### src/rtl/countdown_display_if.sv
// countdown_display_if: groups the countdown inputs and the display/buzzer
// outputs of countdown_display. The master side (the counter plus whatever
// observes the display) drives TimeH/TimeL/beep/mute. The slave side
// (countdown_display) drives seg_n/dig_n/buzzer.
interface countdown_display_if;
    logic [3:0] TimeH;
    logic [3:0] TimeL;
    logic       beep;
    logic       mute;
    logic [6:0] seg_n;
    logic [1:0] dig_n;
    logic       buzzer;

    modport master (
        output TimeH, TimeL, beep, mute,
        input  seg_n, dig_n, buzzer
    );

    modport slave (
        input  TimeH, TimeL, beep, mute,
        output seg_n, dig_n, buzzer
    );
endinterface

### src/rtl/countdown_display.sv
// countdown_display: two-digit multiplexed seven-segment driver and buzzer for
// a BCD countdown. The BCD inputs come from a slow clock domain. They are
// synchronised, and skewed updates are rejected, before they reach the display.
// The display blanks a leading tens zero. At zero the unit blinks "00" and
// sounds the buzzer until the alarm ends. A sticky mute silences the buzzer
// for the current alarm only.
// Optional feature macro: BUZZER_TONE_EN. When it is defined, the buzzer
// produces a square-wave tone. When it is not defined, the buzzer is a
// steady level.
module countdown_display #(
    parameter int unsigned SCAN_DIV  = 50000,
    parameter int unsigned BLINK_DIV = 12500000,
    parameter int unsigned TONE_DIV  = 12500
) (
    input  logic                 clock,
    input  logic                 reset,
    countdown_display_if.slave   bus
);

    localparam int unsigned SCAN_W  = (SCAN_DIV  > 1) ? $clog2(SCAN_DIV)  : 1;
    localparam int unsigned BLINK_W = (BLINK_DIV > 1) ? $clog2(BLINK_DIV) : 1;
    // Held value at reset is {beep=0, TimeH=1, TimeL=5}.
    localparam logic [8:0]  HELD_RST = {1'b0, 4'd1, 4'd5};

    typedef enum logic {SCAN_L, SCAN_H} scan_state_t;

    scan_state_t        state, state_next;
    logic [SCAN_W-1:0]  pres, pres_next;
    logic [8:0]         s1, s2, s3, held, held_next;
    logic               alarm, alarm_next;
    logic [BLINK_W-1:0] blink_cnt;
    logic               blink_phase;
    logic               muted, muted_next;
    logic [6:0]         seg_d;
    logic [1:0]         dig_d;
    logic               buz_d;

    function automatic logic [6:0] seg_code(input logic [3:0] v);
        case (v)
            4'd0:    seg_code = 7'h40;
            4'd1:    seg_code = 7'h79;
            4'd2:    seg_code = 7'h24;
            4'd3:    seg_code = 7'h30;
            4'd4:    seg_code = 7'h19;
            4'd5:    seg_code = 7'h12;
            4'd6:    seg_code = 7'h02;
            4'd7:    seg_code = 7'h78;
            4'd8:    seg_code = 7'h00;
            4'd9:    seg_code = 7'h10;
            default: seg_code = 7'h3F;
        endcase
    endfunction

    // Three-stage synchroniser for the counter outputs, followed by the held register.
    always_ff @(posedge clock or negedge reset) begin
        if (!reset) begin
            s1   <= HELD_RST;
            s2   <= HELD_RST;
            s3   <= HELD_RST;
            held <= HELD_RST;
        end else begin
            s1   <= {bus.beep, bus.TimeH, bus.TimeL};
            s2   <= s1;
            s3   <= s2;
            held <= held_next;
        end
    end

    // Load only when two consecutive stages agree, so multi-bit skew never lands in held.
    always_comb begin
        held_next = held;
        if (s2 == s3) held_next = s2;
    end

    assign alarm      = held[8];
    assign alarm_next = held_next[8];

    // Scan state register and prescaler.
    always_ff @(posedge clock or negedge reset) begin
        if (!reset) begin
            state <= SCAN_L;
            pres  <= '0;
        end else begin
            state <= state_next;
            pres  <= pres_next;
        end
    end

    // Prescaler wrap toggles the scanned digit.
    always_comb begin
        state_next = state;
        pres_next  = pres + 1'b1;
        if (pres == SCAN_W'(SCAN_DIV - 1)) begin
            pres_next  = '0;
            state_next = (state == SCAN_L) ? SCAN_H : SCAN_L;
        end
    end

    // Blink timer. It is keyed on the next alarm value so that it clears on the same edge as the alarm.
    always_ff @(posedge clock or negedge reset) begin
        if (!reset) begin
            blink_cnt   <= '0;
            blink_phase <= 1'b0;
        end else if (!alarm_next) begin
            blink_cnt   <= '0;
            blink_phase <= 1'b0;
        end else if (blink_cnt == BLINK_W'(BLINK_DIV - 1)) begin
            blink_cnt   <= '0;
            blink_phase <= ~blink_phase;
        end else begin
            blink_cnt   <= blink_cnt + 1'b1;
        end
    end

    // Sticky mute, armed only during an alarm and dropped when the alarm ends.
    always_comb begin
        muted_next = muted;
        if (!alarm_next)
            muted_next = 1'b0;
        else if (bus.mute && alarm)
            muted_next = 1'b1;
    end

    // Mute flag register.
    always_ff @(posedge clock or negedge reset) begin
        if (!reset) muted <= 1'b0;
        else        muted <= muted_next;
    end

`ifdef BUZZER_TONE_EN
    localparam int unsigned TONE_W = (TONE_DIV > 1) ? $clog2(TONE_DIV) : 1;

    logic [TONE_W-1:0] tone_cnt;
    logic              tone;
    logic              sounding_next;

    assign sounding_next = alarm_next & ~muted_next;

    // Tone generator. It is held at zero whenever the buzzer is not about to sound.
    always_ff @(posedge clock or negedge reset) begin
        if (!reset) begin
            tone_cnt <= '0;
            tone     <= 1'b0;
        end else if (!sounding_next) begin
            tone_cnt <= '0;
            tone     <= 1'b0;
        end else if (tone_cnt == TONE_W'(TONE_DIV - 1)) begin
            tone_cnt <= '0;
            tone     <= ~tone;
        end else begin
            tone_cnt <= tone_cnt + 1'b1;
        end
    end

    assign buz_d = alarm & ~muted & tone;
`else
    logic unused_tone_div;
    assign unused_tone_div = ^TONE_DIV;
    assign buz_d = alarm & ~muted;
`endif

    // Next output values. They use the upcoming scan slot, so registering them lines up with the scan state.
    always_comb begin
        seg_d = seg_code((state_next == SCAN_H) ? held[7:4] : held[3:0]);
        if (state_next == SCAN_H && held[7:4] == 4'd0 && !alarm)
            seg_d = '1;
        if (pres_next == '0)
            dig_d = '1;
        else if (alarm && blink_phase)
            dig_d = '1;
        else
            dig_d = (state_next == SCAN_L) ? 2'b10 : 2'b01;
    end

    // Output registers.
    always_ff @(posedge clock or negedge reset) begin
        if (!reset) begin
            bus.seg_n  <= '1;
            bus.dig_n  <= '1;
            bus.buzzer <= 1'b0;
        end else begin
            bus.seg_n  <= seg_d;
            bus.dig_n  <= dig_d;
            bus.buzzer <= buz_d;
        end
    end

endmodule

### src/flat_wrapper.sv
// flat-port wrapper written by rule: the top's interface ports become plain ports
module countdown_display_flat 
#(
    parameter int unsigned SCAN_DIV  = 50000,
    parameter int unsigned BLINK_DIV = 12500000,
    parameter int unsigned TONE_DIV  = 12500
)
  (clock, reset, bus_TimeH, bus_TimeL, bus_beep, bus_mute, bus_seg_n, bus_dig_n, bus_buzzer);
  countdown_display_if bus_i ();
  input  logic clock;
  input  logic reset;
  input wire logic [$bits(bus_i.TimeH)-1:0] bus_TimeH;
  input wire logic [$bits(bus_i.TimeL)-1:0] bus_TimeL;
  input wire logic [$bits(bus_i.beep)-1:0] bus_beep;
  input wire logic [$bits(bus_i.mute)-1:0] bus_mute;
  output wire logic [$bits(bus_i.seg_n)-1:0] bus_seg_n;
  output wire logic [$bits(bus_i.dig_n)-1:0] bus_dig_n;
  output wire logic [$bits(bus_i.buzzer)-1:0] bus_buzzer;
  assign bus_i.TimeH = bus_TimeH;
  assign bus_i.TimeL = bus_TimeL;
  assign bus_i.beep = bus_beep;
  assign bus_i.mute = bus_mute;
  assign bus_seg_n = bus_i.seg_n;
  assign bus_dig_n = bus_i.dig_n;
  assign bus_buzzer = bus_i.buzzer;
  countdown_display #(.SCAN_DIV(SCAN_DIV), .BLINK_DIV(BLINK_DIV), .TONE_DIV(TONE_DIV)) u_core (.clock(clock), .reset(reset), .bus(bus_i));
endmodule
### config.mk
export PLATFORM = asap7
export DESIGN_NAME = countdown_display_flat
export DESIGN_NICKNAME = d
export VERILOG_FILES = /design/src/rtl/countdown_display_if.sv /design/src/rtl/countdown_display.sv /design/src/flat_wrapper.sv
export SDC_FILE = /design/constraint.sdc
export NUM_CORES = 1
export LEC_CHECK = 0
export BUFFER_PORTS_ARGS = -buffer_cell BUFx2_ASAP7_75t_R
export CORE_MARGIN = 1
export CORE_UTILIZATION = 40
export CORNER = BC
export CTS_CLUSTER_DIAMETER = 50
export CTS_CLUSTER_SIZE = 40
export DETAILED_ROUTE_END_ITERATION = 6
export PLACE_DENSITY_LB_ADDON = 0.3
export SYNTH_ARGS = -nofsm -noshare
export SYNTH_HDL_FRONTEND = slang
export SYNTH_SLANG_ARGS = --single-unit
### constraint.sdc
# times in ps, capacitances in fF
create_clock -name clock -period 485 [get_ports clock]
set_input_delay 24.25 -clock clock [delete_from_list [all_inputs] [get_ports clock]]
set_output_delay 24.25 -clock clock [all_outputs]
set_load 2 [all_outputs]
# Yosys cells after proc, flatten, opt, wreduce, memory -nomap -nowiden
# Memory sizes are Yosys's and may differ from the RTL's.
# Index checks and enable logic that the tools add are counted.
# Widths: inputs -> output; s select.
# word_totals
mem_count	1
rom_bits	112
regBits	89
ram_bits	0
latchBits	0
# op_classes
reduce_logical	7
add_sub_neg	2
n_bitwise	3
shift	0
n_mux	15
mul	0
eq_ne	5
n_div	0
magnitude_cmp	0
# mem_list
name	depth	width	read_ports	rd_ports_with_merged_regs	wr	line	text
(name not given)	16	7	1	0	0	countdown_display.sv:39	case (v)
# op_table
cell	count
$mux 24	2
$add 24x1->24 const B	1
$eq 24x24->1 const B	1
$add 16x1->16 const B	1
$eq 16x16->1 const B	1
$logic_not 16->1	1
$mux 16	1
$eq 9x9->1	1
$mux 9	1
$mux 7	1
$mux 1	6
$mux 2	3
$logic_and 1x1->1	4
$logic_not 4->1	1
$mux 4	1
$ne 2x2->1 const B	2
$not 1->1	2
$and 1x1->1	1
$logic_not 1->1	1

# Depth between registers and ports, before layout
# Gate-level depths: netlist of run 1.
# depth
word_depth	5
ltp_mapped	8
ltp_nobuf	6

# Worst setup path before layout of run 1
# No wires, ideal clock.
# synth_path
path_type	register to register
from	register u_core.pres[0]
to	register u_core.bus.seg_n[5] (netlist name)
path_slack_ps	231.5
setup_time_ps	14.7
n_path_buf	1
arrival_ps	238.8
stages_incl_launch_ff	8
period_less_slack_ps	253.5
path_cell_list	DFFASRHQNx1 > OR4x1 > OR3x1 > BUFx6f > OR5x1 > NAND3x1 > AO211x2 > AO21x1
# synth_via
elab_chain_len	5
elab_cells_between_ends	7
cone_classes	eq/ne: 1; mux: 3; reduce/logical: 2; memory: 1
# synth_lines
item	line	text
start, declared	countdown_display.sv:28	logic [SCAN_W-1:0] pres, pres_next;
start signal, assigned	countdown_display.sv:85	pres <= pres_next;
$eq 16x16->1 *	countdown_display.sv:93	if (pres == SCAN_W'(SCAN_DIV - 1)) begin
$mux 1 *	countdown_display.sv:93	
$mux 4 / $logic_and 1x1->1 (equally long branches)	countdown_display.sv:164, countdown_display.sv:165	
$mem_v2 16x7 / $logic_and 1x1->1 (equally long branches)	--	
$mux 7 *	countdown_display.sv:165	if (state_next == SCAN_H && held[7:4] == 4'd0 && !alarm)
via u_core.seg_d[5]	countdown_display.sv:34	logic [6:0] seg_d;
# The timed path passes the listed nets; every way through them passes the cells marked *.
# A chain may end at the register's enable or synchronous reset.

# Worst setup path after layout of run 1
# layout_path
from	register u_core.s2[1]
to	register u_core.blink_cnt[10]
# layout_via
elab_chain_len	3
# layout_lines
item	line	text
start, declared	countdown_display.sv:29	logic [8:0] s1, s2, s3, held, held_next;
start signal, assigned	countdown_display.sv:58	s2 <= HELD_RST;
start signal, assigned	countdown_display.sv:63	s2 <= s1;
$eq 9x9->1	countdown_display.sv:72	if (s2 == s3) held_next = s2;
$mux 9	countdown_display.sv:72	
$mux 24	countdown_display.sv:104	end else if (!alarm_next) begin
end signal, assigned	countdown_display.sv:111	blink_cnt <= blink_cnt + 1'b1;
end, declared	countdown_display.sv:31	logic [BLINK_W-1:0] blink_cnt;
# Every way passes these cells.

==> results of run 1 <==
==> metal layers <==
layer | track usage | share of wire | up-vias
M1 | - | - | 1442
M2 | 0.123 | 0.39 | 2060
M3 | 0.118 | 0.52 | 121
M4 | 0.0249 | 0.067 | 15
M5 | 0.0138 | 0.014 | 0
M6 | 0 | 0 | 0
M7 | 0 | 0 | -
==> kinds of logic after synthesis <==
group | count (synthesis) | share of synthesized area
and+or+nand+nor | 157 | 0.248
other | 1 | 0.000729
xor gates and xnor gates | 20 | 0.0534
buffers and inverters | 56 | 0.0486
AOI/OAI and AO/OA | 45 | 0.0874
DFF | 89 | 0.562
==> cells in the mapped netlist, drive strengths merged, types with 2 or more instances <==
master	instances
AND2	11
AND3	31
AND4	5
AO21	10
AO221	2
AO32	5
BUF	8
DFFASRHQN	89
INV	48
NAND2	41
NAND3	3
NOR2	4
NOR3	4
OA21	10
OA211	2
OAI21	9
OR2	12
OR3	20
OR4	14
OR5	11
XNOR2	5
XOR2	15
==> worst min-delay path: stages <==
cell	delay [ps]
BUFx2	11
BUFx2	12
BUFx2	12
BUFx2	12
==> what timing repair did <==
action,4_1_cts,5_1_grt
endpoints found under the setup margin,0,0
hold buffers,28,0
resized for setup,0,0
hold endpoints to repair,10,0
==> sequential cells by signal, summed over array words and instances, names as in the netlist <==
name and count:
u_core.s1 9, u_core.held 9, u_core.state 1, u_core.s3 9
u_core.bus.buzzer 1, u_core.pres 16, u_core.s2 9, u_core.blink_cnt 24
u_core.muted 1, u_core.bus.seg_n 7, u_core.blink_phase 1, u_core.bus.dig_n 2
==> worst max path at each step <==
stage,end,slack (ps),depth (start not counted)
global placement,u_core.blink_cnt[10],199,6
finish,u_core.blink_cnt[10],192,6
detailed placement,u_core.blink_cnt[19],195,6
global route,u_core.blink_cnt[13],181,6
floorplan,u_core.bus.seg_n[5],231,7
CTS,u_core.blink_cnt[19],192,6
==> layout by cell type, fill, tap and decap left out, drive strengths merged, types with 2 or more instances in the layout <==
| cell | Yosys | layout |
|---|---|---|
| AO32 | 5 | 5 |
| BUF | 8 | 62 |
| INV | 48 | 52 |
| XOR2 | 15 | 15 |
| NOR2 | 4 | 4 |
| NAND2 | 41 | 41 |
| OR5 | 11 | 11 |
| OA21 | 10 | 10 |
| OA211 | 2 | 2 |
| AND4 | 5 | 5 |
| AND3 | 31 | 31 |
| XNOR2 | 5 | 5 |
| AND2 | 11 | 11 |
| OR3 | 20 | 20 |
| NAND3 | 3 | 3 |
| DFFASRHQN | 89 | 89 |
| AO21 | 10 | 10 |
| AO221 | 2 | 2 |
| OAI21 | 9 | 9 |
| NOR3 | 4 | 4 |
| TIEHI | 1 | 89 |
| OR2 | 12 | 12 |
| OR4 | 14 | 14 |
==> stage by stage <==
step	hold slack (ps)	power (W)	worst slack (ps)	util
finish	8.46	0.000474	192	0.478
global route	5.93	0.000491	181	0.478
CTS	6.06	0.000478	192	0.478
detailed placement	25.4	0.000324	195	0.454
global placement	25.3	0.000323	199	0.454
floorplan	-1.54	0.000304	231	-
==> report_power, final <==
group | switching [W] | leakage, nW | total [W] | internal, W
logic | 0.0000521 | 19.9 | 0.0000976 | 0.0000455
registers | 0.0000146 | 9.64 | 0.000225 | 0.000210
clock network | 0.0000938 | 1.06 | 0.000151 | 0.0000574
==> cell type report <==
type | count | area share
Clock buffer | 12 | 0.0160
Clock inverter | 4 | 0.00473
Inverter | 48 | 0.0296
Multi-Input combinational cell | 222 | 0.329
Sequential cell | 89 | 0.476
Tap cell | 90 | 0.0370
Tie cell | 89 | 0.0549
Timing Repair Buffer | 50 | 0.0525
==> impl_results.md, run 1 <==
- R2R cell count: 6
- Outcome: completed
- Die Width: 14.3 µm
- Top FF cell, synth: DFFASRHQNx1
- RSZ-0062 raised after global routing: false
- # setup viols final: 0
- M2 wire length: 357 µm
- Via-per-instance ratio: 6.02
- CP cell instances: XOR2x2 > AO221x1 > OR4x1 > NAND2x1 > AND3x1 > AND3x1
- Number of setup buffers added after CTS: 0
- Fin cells: 604
- WL M3: 472 µm
- Row count: 45
- Clock Tree Root: BUFx4
- Design Area, Final: 70.9 µm²
- Seq/Total Area, Yosys: 0.562
- Via count: 3638
- R2R Path Start: u_core.s2[1]
- Synthesized flop and latch total: 89
- Initial Util: 0.405
- Synthesized cell area: 60.0 µm²
- ANT nets after route: 0
- Hold path startpoint: bus_TimeL[3]
- Synth cell types: 33
- Crit path kind: flop to flop
- Post-route setup TNS: 0 ps
- Clock skew: 2.94 ps
- Final Cycle Share: 0.604
- Worst EP required: 520 ps
- Most common cell on crit path: AND3x1
- Largest net degree at the start of global routing: 59
- Crit path max fanout: 18
- CP arrival: 328 ps
- Fin crit period: 293 ps
- Buf+Inv Stages, Crit Path: 0
- R2r endpoint: u_core.blink_cnt[10]
- P_leak: 30.6 nW
- TritonCTS Buffers: 9
- Nets: 521
- Storage element area: 33.7 µm²
- Register-to-register setup slack: 192 ps
- Clock transition at path regs: 20 ps
- Clock sink count: 89
- Actual slew at the worst max-slew pin: 212 ps
- Area Overhead vs Synth: 18.1%
- Final RePlAce weighted congestion: 0.517
- Async SR Flop Fraction: 1.00
- Synth area leader: DFFASRHQNx1
- Wire length on M4: 61 µm
- Die Footprint: 203 µm²
- Mapped Cells: 368
- # Max-Cap Violations: 0
- Max clock buf depth: 2
- Worst path slowest cell: OR4x1
- All-Layer GR Usage: 0.0572
- Worst VDD drop: 1.89 mV
- Critical path startpoint: u_core.s2[1]
- Cell area power density: 6680 mW/mm²
- Clock latency on the worst-skew pair: 48 ps
- Total grt overflow: 0
- Global-route wire length before repair: 1.55 mm
- Share of layout cells above drive strength 1: 0.241
- DR DRC count: 0
- CP peak stage delay: 67 ps
- FMAX: 3410 MHz
- Top post-synthesis cells by area: DFFASRHQNx1 (56%), NAND2x1 (6.0%), AND3x1 (4.5%)
- Core ar.: 148 µm²
- Share of the synthesized area in the top cell type: 0.562
- Min-Delay Path Depth: 4
- Fillers: 759
- Routed WL: 904 µm
- Max_slew headroom: 0.337
- Placed Cells: 560
- DP Wirelength: 627 µm
- Final max-slew violation count: 0
- Syn_area_per_cell: 0.163 µm²
- Cell Area, Placed: 67.4 µm²
- Die Span Y: 14.3 µm
- Min-Delay Endpoint: u_core.s1[3]
- Multi-input gate area: 23.3 µm²
- Crit path max-delay family: simple AND/OR/NAND/NOR gates
- First-pass detailed-route iteration total: 3
- H-tree depth: 3
- Final Hold Fails: 0
- Crit path launch type: flop
- IO buf count: 21
- CP endpoint kind: flop
- Hold crit path type: input port to flop
- 1st-iter DRT viols: 86
- CTS tree: done
- I/O pin count: 22
- Avg WL per Cell: 1.50 µm
- ANT cells: 0
- Vias in the first global route: 3386
- Syn. warnings: 1
Note: power is estimated with default switching activity, not from simulation.
==> run 2: changes to the inputs <==
==> constraint.sdc (replaced) <==
# times in ps, capacitances in fF
create_clock -name clock -period 285 [get_ports clock]
set_input_delay 14.25 -clock clock [delete_from_list [all_inputs] [get_ports clock]]
set_output_delay 14.25 -clock clock [all_outputs]
set_load 2 [all_outputs]
==> run 2 against run 1 <==
Compared with the run above:
- final area is 2.3% higher
- utilization is 1.1 points higher
- non-clock buffer count is 19 higher
- register-to-register slack worse by 170 ps
- sequential cell count stayed put
- worst setup slack worse by 170 ps
- die area stayed put
- first-iteration DRC count is 91% higher
- global-route usage is 0.29 points higher
- count of clock-buffer cells in the layout is 2 lower
- combinational power is 77% higher
- critical endpoint is now u_core.bus.seg_n[5]
==> impl_results.md, run 2 (synthesized netlist as in run 1, its figures left out) <==
- # setup viols final: 0
- IO buf count: 21
- Number of setup buffers added after CTS: 0
- DP Wirelength: 646 µm
- Row count: 45
- P_leak: 32.2 nW
- CTS tree: done
- R2R Path Start: u_core.pres[1]
- H-tree depth: 3
- Hold_ws: 4.68 ps
- First-pass detailed-route iteration total: 4
- Share of layout cells above drive strength 1: 0.268
- Seq pwr share: 0.456
- CP arrival: 302 ps
- ANT cells: 0
- RSZ-0062 raised after global routing: false
- Crit path kind: flop to flop
- Max_slew headroom: 0.759
- Actual slew at the worst max-slew pin: 77.0 ps
- Fillers: 768
- Clock transition at path regs: 21 ps
- Final RePlAce weighted congestion: 0.514
- Clock skew: 3.89 ps
- Biggest regs: u_core.blink_cnt (24), u_core.pres (16)
- Final Hold Fails: 0
- Clk network pwr share: 0.337
- Combinational share of power: 0.207
- Routed WL: 942 µm
- Die Span Y: 14.3 µm
- Most frequent cells in the layout: DFFASRHQNx1 (89), TIEHIx1 (89), BUFx2 (62), INVx1 (48), NAND2x1 (41)
- Nets: 540
- # Max-Cap Violations: 0
- Via count: 3824
- CP endpoint kind: flop
- CP Capture Point: u_core.bus.seg_n[5]
- Pint: 0.000551 W
- 1st-iter DRT viols: 164
- Outcome: completed
- Total grt overflow: 0
- Largest register FFs: 24
- # hold bufs at CTS: 41
- Final Cycle Share: 0.933
- Area Overhead vs Synth: 20.8%
- Avg WL per Cell: 1.51 µm
- Sw Ratio: 0.340
- Clock sink count: 89
- Initial Util: 0.405
- Max clock buf depth: 2
- Fin crit period: 266 ps
- Largest net degree at the start of global routing: 36
- Vias in the first global route: 3555
- Cell area power density: 11500 mW/mm²
- Core ar.: 148 µm²
- R2R cell count: 6
- Global-route wire length before repair: 1.62 mm
- Clock Tree Root: BUFx4
- Hold crit path type: input port to async pin
- Die Footprint: 203 µm²
- Die Width: 14.3 µm
- Top reg by flops: u_core.blink_cnt
- Post-CTS sizing: 0
- DR DRC count: 0
- Sw Pwr: 0.000284 W
- TritonCTS Buffers: 9
- Worst EP required: 321 ps
- Crit path launch type: flop
- ANT nets after route: 0
- Critical path startpoint: u_core.pres[1]
- Post-route setup TNS: 0 ps
- I/O pin count: 22
- Via-per-instance ratio: 6.14
- Final max-slew violation count: 0
- All-Layer GR Usage: 0.0600
- FMAX: 3760 MHz
- Worst VDD drop: 3.05 mV
- R2r endpoint: u_core.bus.seg_n[5]
- Register-to-register setup slack: 19 ps
- Clock latency on the worst-skew pair: 49 ps
- Crit path max fanout: 10
## run 2: per-layer routing
layer / GRT usage / vias up / routed length, µm
M1: - / 1480 / -
M2: 0.136 / 2151 / 372
M3: 0.120 / 167 / 488
M4: 0.0149 / 26 / 57
M5: 0.0223 / 0 / 24
M6: 0 / 0 / 0
M7: 0 / - / 0
## run 2: worst min path at each step
| stage | startpoint | endpoint | slack (ps) |
|---|---|---|---|
| 3_3_place_gp | bus_TimeL[1] | u_core.s1[1] | 15 |
| 2_1_floorplan | reset | u_core.bus.dig_n[0] | -12 |
| 5_1_grt | reset | u_core.bus.seg_n[1] | 5 |
| 6_report | reset | u_core.bus.seg_n[1] | 5 |
| 4_1_cts | reset | u_core.bus.seg_n[1] | 5 |
| 3_5_place_dp | bus_TimeH[3] | u_core.s1[7] | 15 |
## run 2: layout make-up
| class | count | area [µm²] | area share |
|---|---|---|---|
| clock buffers | 10 | 1.15 | 0.0159 |
| clock inverters | 6 | 0.496 | 0.00684 |
| multi-input cells | 222 | 23.3 | 0.322 |
| repair buffers | 69 | 5.19 | 0.0716 |
| tie cells | 89 | 3.89 | 0.0537 |
| well taps | 90 | 2.62 | 0.0362 |
| inverters | 48 | 2.10 | 0.0290 |
| flip-flops and latches | 89 | 33.7 | 0.465 |
## run 2: power groups by stage
stage	Clock, W	Combinational [W]	Sequential [W]
floorplan	0	0.000128	0.000389
global placement	0	0.000160	0.000391
detailed placement	0	0.000161	0.000391
CTS	0.000287	0.000174	0.000381
global route	0.000301	0.000182	0.000383
finish	0.000282	0.000173	0.000381
## run 2: per-stage QoR
stage,power (W),std cells,util,setup WS [ps],cell area [µm²]
after floorplan,0.000516,456,-,31.5,63.9
after global placement,0.000551,566,0.458,27.9,67.9
after detailed placement,0.000552,566,0.458,24.0,67.9
after CTS,0.000842,623,0.489,21.5,72.5
after global routing,0.000866,623,0.489,13.3,72.5
final,0.000835,623,0.489,19.1,72.5
## run 2: worst max-delay path, cell delays in order, from the launching register on
cell         delay (ps)
DFFASRHQNx1          57
OR4x1                39
OR3x1                40
OR5x1                41
NAND3x1              29
AO211x2              31
AO21x1               14
==> run 3: changes to the inputs <==
--- a/config.mk
+++ b/config.mk
@@ -12,7 +12,9 @@
 export CTS_CLUSTER_DIAMETER = 50
 export CTS_CLUSTER_SIZE = 40
 export DETAILED_ROUTE_END_ITERATION = 6
+export HOLD_SLACK_MARGIN = 15.0
 export PLACE_DENSITY_LB_ADDON = 0.3
+export RECOVER_POWER = 100
 export SYNTH_ARGS = -nofsm -noshare
 export SYNTH_HDL_FRONTEND = slang
 export SYNTH_SLANG_ARGS = --single-unit
==> run 3 against run 2 <==
Compared with the run above:
- first-iteration DRC count rose by 1.2%
- clock power barely moved
- critical endpoint unchanged
- die area did not move
- worst setup slack improved by 0.22 ps
- critical path depth did not move
- maximum frequency barely moved
==> impl_results.md, run 3 (synthesized netlist as in run 1, its figures left out) <==
- Post-route setup TNS: 0 ps
- Clock transition at path regs: 21 ps
- Largest net degree at the start of global routing: 36
- Die Width: 14.3 µm
- Final Cycle Share: 0.932
- Die Span Y: 14.3 µm
- Clock latency on the worst-skew pair: 49 ps
- # Max-Cap Violations: 0
- Actual slew at the worst max-slew pin: 126 ps
- Crit path kind: flop to flop
- I/O pin count: 22
- Via count: 3849
- Largest register FFs: 24
- Outcome: completed
- CP arrival: 302 ps
- Clock skew: 3.78 ps
- Total grt overflow: 0
- FMAX: 3760 MHz
- CP peak stage delay: 57 ps
- Hold crit path type: input port to flop
- All-Layer GR Usage: 0.0608
- ANT cells: 0
- 1st-iter DRT viols: 166
- RSZ-0062 raised after global routing: false
- Crit path max fanout: 10
- Worst path slowest cell: DFFASRHQNx1
- Top reg by flops: u_core.blink_cnt
- Max_slew headroom: 0.606
- R2R Path Start: u_core.pres[1]
- Post-CTS sizing: 0
- Via-per-instance ratio: 6.06
- Hold path startpoint: bus_TimeL[0]
- Row count: 45
- TritonCTS Buffers: 9
- Area Overhead vs Synth: 22.1%
- IO buf count: 21
- Avg WL per Cell: 1.50 µm
- Cell area power density: 11500 mW/mm²
- Max clock buf depth: 2
- ANT nets after route: 0
- Hold_ws: 22.0 ps
- DP Wirelength: 646 µm
- CP cell instances: OR4x1 > OR3x1 > OR5x1 > NAND3x1 > AO211x2 > AO21x1
- # setup viols final: 0
- Final RePlAce weighted congestion: 0.514
- Vias in the first global route: 3656
- CP endpoint kind: flop
- Nets: 552
- Crit path launch type: flop
- Biggest regs: u_core.blink_cnt (24), u_core.pres (16)
- Routed WL: 955 µm
- First-pass detailed-route iteration total: 4
- Fin crit period: 266 ps
- Initial Util: 0.405
- Worst EP required: 321 ps
- Core ar.: 148 µm²
- Worst VDD drop: 3.04 mV
- Final max-slew violation count: 0
- Share of layout cells above drive strength 1: 0.284
- Clock Tree Root: BUFx4
- Global-route wire length before repair: 1.64 mm
- Most frequent cells in the layout: DFFASRHQNx1 (89), TIEHIx1 (89), BUFx2 (79), INVx1 (48), NAND2x1 (41)
- H-tree depth: 3
- CTS tree: done
- Clock sink count: 89
- Final Hold Fails: 0
- Critical path startpoint: u_core.pres[1]
- DR DRC count: 0
- Die Footprint: 203 µm²
- P_leak: 32.5 nW
run 3: worst max-delay path: cells and delay by family, from the launching register on:
kind | cells | cell delay, ps
compound gates | 2 | 45
flops | 1 | 57
simple gates | 4 | 150
run 3: final timing paths:
kind / endpoint / slack, ps / cells past startpoint
setup / recovery: u_core.bus.seg_n[5] / 19 / 6
setup reg to reg: u_core.bus.seg_n[5] / 19 / 6
max in group asynchronous: u_core.s3[0] / 179 / 6
min in group asynchronous: u_core.held[7] / 41 / 6
hold / removal: u_core.s1[0] / 22 / 6
hold reg to reg: u_core.s2[2] / 28 / 1
run 3: stage by stage:
step           total power, W  cells  area, µm²  setup WS (ps)  utilization
3_3_place_gp         0.000551    566       67.9           27.9        0.458
6_report             0.000839    635       73.3           19.3        0.494
4_1_cts              0.000845    634       73.3           21.5        0.494
2_1_floorplan        0.000516    456       63.9           31.5            -
3_5_place_dp         0.000552    566       67.9           24.0        0.458
5_1_grt              0.000870    635       73.3           13.3        0.494
run 3: what timing repair did:
action,in CTS,in global routing
hold buffers,52,1
setup buffers,0,0
endpoints found under the hold margin,33,2
run 3: cell type report:
| class | count | area, µm² |
|---|---|---|
| sequential | 89 | 33.7 |
| fill | 759 | 75.0 |
| clock inverter | 6 | 0.496 |
| clock buffer | 10 | 1.15 |
| tap | 90 | 2.62 |
| tie | 89 | 3.89 |
| timing repair buffer | 81 | 5.93 |
| inverter | 48 | 2.10 |
| multi-input combinational | 222 | 23.3 |
run 3: power by group:
group / internal (W) / leakage, nW / switching, W
Combinational: 0.0000842 / 21.6 / 0.0000918
Clock: 0.000112 / 1.27 / 0.000170
Sequential: 0.000357 / 9.64 / 0.0000238
run 3: metal layers:
layer	vias up	wire length [µm]	GRT usage
M1	1504	-	-
M2	2192	376	0.136
M3	135	504	0.125
M4	18	53	0.0153
M5	0	21	0.0215
M6	0	0	0
M7	-	0	0
